[config.mk]
export PLATFORM = asap7
export DESIGN_NAME = ir_transmitter
export DESIGN_NICKNAME = d
export VERILOG_FILES = /design/src/rtl/ir_transmitter.sv
export SDC_FILE = /design/constraint.sdc
export NUM_CORES = 1
export LEC_CHECK = 0
export BUFFER_PORTS_ARGS = -buffer_cell BUFx4_ASAP7_75t_R
export CORE_MARGIN = 0.5
export CORE_UTILIZATION = 45
export CORNER = BC
export CTS_BUF_LIST = BUFx4_ASAP7_75t_R
export DETAILED_ROUTE_END_ITERATION = 8
export PLACE_DENSITY = 0.73
export SLEW_MARGIN = 20
export SYNTH_ARGS = -nofsm -noshare
export SYNTH_HDL_FRONTEND = slang
export SYNTH_SLANG_ARGS = --single-unit
[constraint.sdc]
# times in ps, capacitances in fF
create_clock -name clk -period 410 [get_ports clk]
set_input_delay 82 -clock clk [delete_from_list [all_inputs] [get_ports clk]]
set_output_delay 82 -clock clk [all_outputs]
set_load 3 [all_outputs]
[src/rtl/ir_transmitter.sv]
// Framed IR serialiser: preamble 1,0,1,0,0, four direction bits MSB first, then guard zeros.
// The level request "repeat" is a reserved word in SystemVerilog, so the port is named repeat_en.
module ir_transmitter #(
    parameter int BIT_CYCLES = 1,
    parameter int GUARD_BITS = 4
) (
    input  logic       clk,
    input  logic       reset,
    input  logic       send,
    input  logic       repeat_en,
    input  logic [3:0] dirs,
    output logic       tx_n,
    output logic       busy,
    output logic       done
);

    localparam int CW   = (BIT_CYCLES > 1) ? $clog2(BIT_CYCLES) : 1;
    localparam int IMAX = (GUARD_BITS > 5) ? GUARD_BITS : 5;
    localparam int IW   = $clog2(IMAX);

    localparam logic [CW-1:0] CYC_LAST   = CW'(BIT_CYCLES - 1);
    localparam logic [IW-1:0] PRE_LAST   = IW'(4);
    localparam logic [IW-1:0] DATA_LAST  = IW'(3);
    localparam logic [IW-1:0] GUARD_LAST = IW'(GUARD_BITS - 1);
    localparam logic [IW-1:0] IDX_ONE    = IW'(1);

    typedef enum logic [1:0] {
        IDLE,
        PREAMBLE,
        DATA,
        GUARD
    } state_t;

    state_t        state;
    logic [CW-1:0] cyc;
    logic [IW-1:0] idx;
    logic [3:0]    payload;
    logic          req;
    logic          bit_end;

    assign req     = send | repeat_en;
    assign bit_end = (cyc == CYC_LAST);

    // tx_n is loaded with the level of the *next* bit at each bit boundary,
    // so every output stays registered and frames chain with no gap.
    always_ff @(posedge clk or posedge reset) begin
        if (reset) begin
            state   <= IDLE;
            cyc     <= '0;
            idx     <= '0;
            payload <= '0;
            tx_n    <= 1'b1;
            busy    <= 1'b0;
            done    <= 1'b0;
        end else begin
            done <= 1'b0;
            case (state)
                IDLE: begin
                    cyc <= '0;
                    idx <= '0;
                    if (req) begin
                        state   <= PREAMBLE;
                        payload <= dirs;
                        tx_n    <= 1'b0;
                        busy    <= 1'b1;
                    end else begin
                        tx_n <= 1'b1;
                        busy <= 1'b0;
                    end
                end
                PREAMBLE: begin
                    if (!bit_end) begin
                        cyc <= cyc + 1'b1;
                    end else begin
                        cyc <= '0;
                        if (idx == PRE_LAST) begin
                            state <= DATA;
                            idx   <= '0;
                            tx_n  <= ~payload[3];
                        end else begin
                            idx  <= idx + 1'b1;
                            // Of preamble bits 1..4 only bit 2 is a logical one.
                            tx_n <= ~(idx == IDX_ONE);
                        end
                    end
                end
                DATA: begin
                    if (!bit_end) begin
                        cyc <= cyc + 1'b1;
                    end else begin
                        cyc <= '0;
                        if (idx == DATA_LAST) begin
                            state <= GUARD;
                            idx   <= '0;
                            tx_n  <= 1'b1;
                        end else begin
                            idx  <= idx + 1'b1;
                            tx_n <= ~payload[2'd2 - idx[1:0]];
                        end
                    end
                end
                GUARD: begin
                    if (!bit_end) begin
                        cyc <= cyc + 1'b1;
                    end else begin
                        cyc <= '0;
                        if (idx == GUARD_LAST) begin
                            done <= 1'b1;
                            idx  <= '0;
                            // A pending request starts the next frame on this same edge.
                            if (req) begin
                                state   <= PREAMBLE;
                                payload <= dirs;
                                tx_n    <= 1'b0;
                            end else begin
                                state <= IDLE;
                                busy  <= 1'b0;
                                tx_n  <= 1'b1;
                            end
                        end else begin
                            idx <= idx + 1'b1;
                        end
                    end
                end
                default: begin
                    state <= IDLE;
                    cyc   <= '0;
                    idx   <= '0;
                    tx_n  <= 1'b1;
                    busy  <= 1'b0;
                end
            endcase
        end
    end

endmodule
# --- Word-level counts from Yosys, hierarchy flattened ---
# Cells that the tools add are included.
totals:
  regBits: 13
  latchBits: 0
  ramBits: 0
  mem_bits_ro: 0
  input_bits: 8
  out_inout_bits: 3
  mem_count: 0
classes:
  add_sub_neg: 3
  n_mul: 0
  n_div: 0
  magnitude_cmp: 1
  n_eq_ne: 15
  n_shift: 0
  n_mux: 38
  n_bitwise: 4
  reduce_logical: 9
ops:
  columns: ["op", "count"]
  rows:
  - ["$ne 2x2->1 const B", 9]
  - ["$mux 1", 17]
  - ["$mux 2", 7]
  - ["$mux 3", 4]
  - ["$mux 4", 3]
  - ["$pmux 3 s3", 1]
  - ["$pmux 2 s4", 1]
  - ["$pmux 4 s2", 1]
  - ["$reduce_and 4->1", 2]
  - ["$reduce_and 7->1", 1]
  - ["$eq 2x2->1 const B", 2]
  - ["$pmux 1 s2", 2]
  - ["$pmux 1 s4", 1]
  - ["$add 3x1->3 const B", 1]
  - ["$eq 3x1->1 const B", 1]
  - ["$eq 3x2->1 const B", 1]
  - ["$eq 3x3->1 const B", 1]
  - ["$lt 2x3->1 const B", 1]
  - ["$not 1->1", 3]
  - ["$reduce_and 3->1", 1]
  - ["$reduce_or 3->1", 1]
  - ["$bmux 1 s2", 1]
  - ["$eq 2x1->1 const B", 1]
  - ["$logic_not 2->1", 1]
  - ["6 further kinds", 6]

# --- Depth between registers and ports, before layout ---
# Gate-level depths: netlist of run 1.
depth:
  depth_word: 7
  depth_mapped: 5
  mapped_depth_nobuf: 4

# --- Least setup slack after synthesis of run 1 ---
# Ideal clock, no wire load.
synth_timing:
  path_type: "input port to flip-flop"
  from: "input port send"
  to: "register busy"
  setup_ps: 5.9
  t_arrival_ps: 185.1
  slack_ps: 218.9
  path_stages: 5
  n_path_buf: 1
  cell_sequence: "OR2x2 BUFx6f OR5x1 AO21x1 OA211x2"
synth_via:
  elab_chain_len: 3
  elab_cells_between_ends: 5
  classes_between: "eq/ne (1); mux (2); bitwise (1); reduce/logical (1)"
synth_rtl:
  columns: ["element", "line", "source"]
  rows:
  - ["from (decl)", "9", "input logic send,"]
  - ["$or 1x1->1 (*)", "41", "assign req = send | repeat_en;"]
  - ["$ne 2x2->1 (no source line) / $mux 1 (equally long branches)", null, null]
  - ["$reduce_and 4->1 (no source line) / $pmux 1 s2 (equally long branches)", null, null]
  - ["to (signal assigned)", "53", "busy <= 1'b0;"]
  - ["to (signal assigned)", "65", "busy <= 1'b1;"]
  - ["to (signal assigned)", "68", "busy <= 1'b0;"]
  - ["to (decl)", "13", "output logic busy,"]
# Mark *: on every way between the ends. The rest lies on a longest branch, timed or not.
# A chain may end at the register's enable or synchronous reset.

# --- Worst setup path in the final report of run 1 ---
layout_timing:
  from: "register busy"
  to: "output port busy"
# No word-level cell between the ends.

==> impl_metrics.toml, run 1 <==
[clock_tree]
clk_latency_ps = 36
htree_num_levels = 1
tritoncts = "built"
numClockSinks = 12
clockRootBuffer = "BUFx4"
numCtsBuffers = 3
post_cts_resized = 0
clockBufferDepth = 2
ctsHoldBuffers = 0
path_clk_slew_ps = 13
post-cts-setup-buffer-count = 0

[routing]
detail-route-antenna-nets = 0
vias = 716
wl_m2_um = 61
wirelength_um = 167
firstDrtPassIters = 3
initialDrtViolationCount = 19
avgViaCountPerCell = 5.47
wl_m3_um = 90
wl_per_cell_um = 1.27
wl_m4_um = 9
drc = 0

[finish]
final_nets = 106
syn_to_final_growth_pct = 22.8
stdcell_area_um2 = 12.8
final_layout_size_suffix_gt1_frac = 0.351
diodes = 0

[worst_setup_path]
crit_slowest_cell = "DFFASRHQNx1"
slowest_delay_ps = 39
startpoint_type = "flop"
worstPathMaxFanout = 3
worstPathRequired_ps = 328
end_kind = "output port"
critPathKind = "reg2out"
cp_cell_sequence = "INVx1, BUFx4"
timing.critical_path.buf_inv = 2
worst-endpoint-arrival_ps = 108
cp_top_family = "flip-flops"

[job]
cap_viol_max_count = 0

[global_route]
grt_max_degree = 13
grt_pass1_wl_um = 294
grt-ovfl-total = 0
grt_use_total = 0.0716
grt_pass1_vias = 727

[placed_design]
placedInstanceArea_um2 = 12.4
gp_congestion = 0.477
dp_hpwl_um = 125
port_buffers = 10

[yosys]
synth_most_common_cell = "INVx1"
syn_area_um2 = 10.4
ys.warnings.count = 1
ys_types = 23
yosysSeqAreaShare = 0.436
synth_top_area_share = 0.436
synth_ff_type = "DFFASRHQNx1"
ys_top_cells_by_count = "14 x INVx1, 12 x DFFASRHQNx1, 8 x AO21x1, 8 x OA21x2, 5 x OA211x2"
synth_area_leaders = "DFFASRHQNx1 44%, OA21x2 7.8%, AO21x1 6.7%"
synth_seq_cells = 12
postSynthAreaPerCell_um2 = 0.135
netlist_instances = 77
async_flop_share = 1.00
yosysTopAreaCell = "DFFASRHQNx1"

[sta]
fmax_mhz = 5250
slew_violations = 0
setup_viol = 0
fin_skew_ps = 1.08
tns_ps = 0
rsz0062_at_grt = "no"
final.period_utilization = 0.464
worstMarginPinSlew_ps = 75.0
slew_headroom = 0.766
hold_viol = 0
layout_min_cycle_time_ps = 190

[power]
power_density_nw_per_um2 = 21500
peakVddDrop_mv = 4.92
p_leak_nw = 5.84

[floorplanning]
die-area_um2 = 33.8
die_h_um = 5.81
core_area_um2 = 21.8
start_util = 0.478
ios = 11
die_w_um = 5.81
fp-row-count = 17

[min_path]
hold_class = "reg2reg"

[status]
status = "complete, no violations"
-- stage by stage --
step	std cells	hold WS, ps	worst slack (ps)	power, mW	util
2_1_floorplan	88	53.1	219	0.229	-
3_3_place_gp	127	55.3	204	0.241	0.570
3_5_place_dp	127	56.4	202	0.242	0.570
4_1_cts	131	56.6	219	0.276	0.587
5_1_grt	131	59.7	215	0.286	0.587
6_report	131	56.8	220	0.276	0.587
-- cells in the final DEF, fill, tap and decap left out, drive strengths merged --
cell	n
XNOR2	1
NOR2	3
OR5	1
DFFASRHQN	12
TIEHI	12
AOI211	1
AO21	8
OAI22	1
BUF	13
AO31	1
NAND2	4
OR2	2
OA211	5
OR3	1
AO32	2
AOI21	1
INV	15
OR4	1
OA21	8
AND2	2
AND3	3
-- power by group --
group	total (mW)	switching (mW)	leakage (nW)	internal (mW)
clock network	0.0338	0.0155	0.261	0.0182
logic	0.139	0.0601	4.17	0.0791
registers	0.103	0.0285	1.41	0.0741
-- registers in the layout, summed over array words and instances (netlist names) --
register  cells
payload       4
idx           3
state         2
busy          1
done          1
tx_n          1
-- final cells by class --
type | instances | area (µm²)
fill | 124 | 9.01
multi-input combinational | 45 | 4.74
sequential | 12 | 4.55
timing repair buffer | 10 | 1.02
tap | 34 | 0.991
inverter | 14 | 0.612
tie | 12 | 0.525
clock buffer | 3 | 0.306
clock inverter | 1 | 0.0583
-- worst register-to-register path, delay by kind of cell (launching register included) --
kind	cells	stage delay [ps]
AND/OR/NAND/NOR	2	53
flip-flops	1	64
AO/OA/AOI/OAI	2	45
-- worst paths after layout --
path,from,endpoint,slack (ps),cells after the start
setup / recovery,busy,busy,220,2
hold / removal,busy,busy,57,2
setup reg to reg,idx[1],payload[0],235,4
hold reg to reg,busy,busy,57,2
max in group asynchronous,reset,tx_n,309,2
min in group asynchronous,reset,idx[0],66,2
-- cell families (layout without fill, tap and decap cells) --
family / Yosys count / after routing / share of synthesized area
AND/OR/NAND/NOR: 17 / 17 / 0.151
flip-flops: 12 / 12 / 0.436
other: 1 / 12 / 0.00420
XOR/XNOR: 1 / 1 / 0.0154
AO/OA/AOI/OAI: 27 / 27 / 0.288
buffers and inverters: 19 / 28 / 0.105
-- routing by layer --
metal,GRT usage,up-vias,part of all wire
M3,0.143,39,0.54
M2,0.151,382,0.37
M6,0,0,0
M5,0.0400,0,0.036
M1,-,286,-
M7,0,-,0
M4,0.0200,9,0.054
No activity file was read; power rests on OpenSTA's default activity.
==> run 2: changes to the inputs <==
ABC_AREA = 1   (was default)
PLACE_DENSITY = 0.76   (was 0.73)
clock period = 170 ps   (was 410 ps; I/O delays follow)
==> impl_metrics.toml, run 2 <==
[sta]
layout_min_cycle_time_ps = 162
rsz0062_at_grt = "no"
fmax_mhz = 6190
worstMarginPinSlew_ps = 38.3
hold_viol = 0
tns_ps = 0
final.period_utilization = 0.950
worst_slack_ps = 8.45
fin_skew_ps = 1.27
slew_headroom = 0.880
slew_violations = 0
setup_viol = 0

[floorplanning]
core_area_um2 = 23.6
die_h_um = 5.94
start_util = 0.465
die_w_um = 5.94
die-area_um2 = 35.3
fp-row-count = 18
ios = 11

[yosys]
async_flop_share = 1.00
synth_ff_type = "DFFASRHQNx1"
netlist_instances = 81
ys_types = 21
synth_most_common_cell = "INVx1"
yosysTopAreaCell = "DFFASRHQNx1"
synth_seq_cells = 12
yosysSeqAreaShare = 0.414
ys_top_cells_by_count = "18 x INVx1, 13 x OAI21x1, 12 x DFFASRHQNx1"
ys.warnings.count = 1
synth_top_area_share = 0.414
postSynthAreaPerCell_um2 = 0.136
synth_area_leaders = "DFFASRHQNx1 41%, OAI21x1 14%, INVx1 7.2%"
syn_area_um2 = 11.0

[finish]
final_nets = 123
final_layout_size_suffix_gt1_frac = 0.327
regMostFlops = "payload"
diodes = 0
layout_commonest_cell = "INVx1"
syn_to_final_growth_pct = 31.8
largest_reg_flops = 4
final_cell_mix = "18 x INVx1, 13 x OAI21x1, 13 x BUFx4, 12 x DFFASRHQNx1, 12 x TIEHIx1"
reg_top3 = "payload (4), idx (3), state (2)"

[clock_tree]
clockRootBuffer = "BUFx4"
htree_num_levels = 1
path_clk_slew_ps = 12
ctsHoldBuffers = 0
post-cts-setup-buffer-count = 0
post_cts_resized = 0
numClockSinks = 12
clk_latency_ps = 36
numCtsBuffers = 3
tritoncts = "built"
clockBufferDepth = 2

[routing]
wl_per_cell_um = 1.15
detail-route-antenna-nets = 0
drc = 0
avgViaCountPerCell = 4.93
firstDrtPassIters = 2
wirelength_um = 172
vias = 735
initialDrtViolationCount = 13

[worst_setup_path]
cp_top_family = "simple AND/OR/NAND/NOR gates"
worst-endpoint-arrival_ps = 184
worstReg2RegStart = "state[1]"
critPathKind = "reg2reg"
startpoint_type = "flop"
worst-path-stages = 6
end_kind = "flop"
crit_slowest_cell = "DFFASRHQNx1"
rrSetupSlack_ps = 8
timing.critical_path.buf_inv = 1
worstPathRequired_ps = 192
reg2reg_depth = 6
worstSetupStartpoint = "state[1]"
worstPathMaxFanout = 6
worst_r2r_endpoint = "payload[1]"
slowest_delay_ps = 54
cp-endpoint = "payload[1]"
cp_cell_sequence = "INVx4, NOR2x1, NOR2x2, NAND2x2, OR2x6, OAI21x1"

[power]
power_density_nw_per_um2 = 52900
p_total_uw = 766
p_leak_nw = 7.18
peakVddDrop_mv = 16.9

[global_route]
grt-ovfl-total = 0
grt_max_degree = 13
grt_pass1_wl_um = 312
grt_use_total = 0.0741
grt_pass1_vias = 770

[placed_design]
port_buffers = 10
dp_hpwl_um = 152
gp_congestion = 0.483
post-place-ws_ps = 11.9

[min_path]
hold_class = "in2reg"

[job]
cap_viol_max_count = 0

[status]
status = "complete, no violations"
==> run 2: cell types whose count changed in the layout (fill, tap and decap cells not counted), moves of 2 or more <==
cell / previous run / this run
OA21x2: 8 / 3
AO32x1: 2 / 0
AOI21x1: 1 / 4
INVx1: 14 / 18
OA211x2: 5 / 1
NOR2x1: 3 / 6
BUFx3: 0 / 9
NAND2x2: 0 / 3
NOR2x2: 0 / 2
AO21x1: 8 / 1
OAI21x1: 0 / 13
OR2x2: 2 / 0
==> run 2: per-layer routing <==
layer	vias to the layer above	global-route usage	wire, µm	share of wire
M2	402	0.139	60	0.35
M7	-	0	0	0
M1	304	-	-	-
M6	0	0	0	0
M4	9	0.0208	6	0.035
M3	20	0.167	100	0.58
M5	0	0.0328	5	0.029
==> run 2: layout make-up <==
type | count | area, µm²
Inverter | 19 | 0.875
Multi-Input combinational cell | 48 | 5.38
Fill cell | 130 | 9.13
Tap cell | 36 | 1.05
Sequential cell | 12 | 4.55
Clock buffer | 3 | 0.306
Tie cell | 12 | 0.525
Timing Repair Buffer | 19 | 1.81
==> run 2: how the worst min path moves through the flow <==
stage               cells past startpoint  slack (ps)         end     from
detailed placement                      3          45        busy     busy
CTS                                     3          14  payload[2]  dirs[2]
global placement                        3          45        busy     busy
finish                                  3          14  payload[2]  dirs[2]
floorplan                               2          35  payload[0]  dirs[0]
global route                            3          13  payload[2]  dirs[2]
==> run 2: through the flow <==
step | instance area [µm²] | cells | hold slack, ps | util
3_3_place_gp | 14.2 | 146 | 45.0 | 0.601
6_report | 14.5 | 149 | 14.2 | 0.614
4_1_cts | 14.5 | 149 | 14.2 | 0.614
5_1_grt | 14.5 | 149 | 13.5 | 0.614
3_5_place_dp | 14.2 | 146 | 45.3 | 0.601
2_1_floorplan | 11.5 | 92 | 34.6 | -
==> run 2: worst min-delay path, delay by kind of cell <==
kind	cells	cell delay (ps)
buffers and inverters	2	22
AOI/OAI and AO/OA	1	6
==> run 2: kinds of logic (layout without fill, tap and decap cells) <==
group                    after synthesis  after routing  synth area share
AO/OA/AOI/OAI                         23             23             0.243
adder cells (fa/ha/maj)                1              1            0.0119
buffers and inverters                 20             41            0.0928
flip-flops                            12             12             0.414
other                                  1             12           0.00398
AND/OR/NAND/NOR                       24             24             0.235
==> run 2: power by group <==
part	switching (mW)	total [mW]	internal, mW
Sequential	0.0366	0.212	0.176
Clock	0.0335	0.0757	0.0422
Combinational	0.274	0.479	0.204
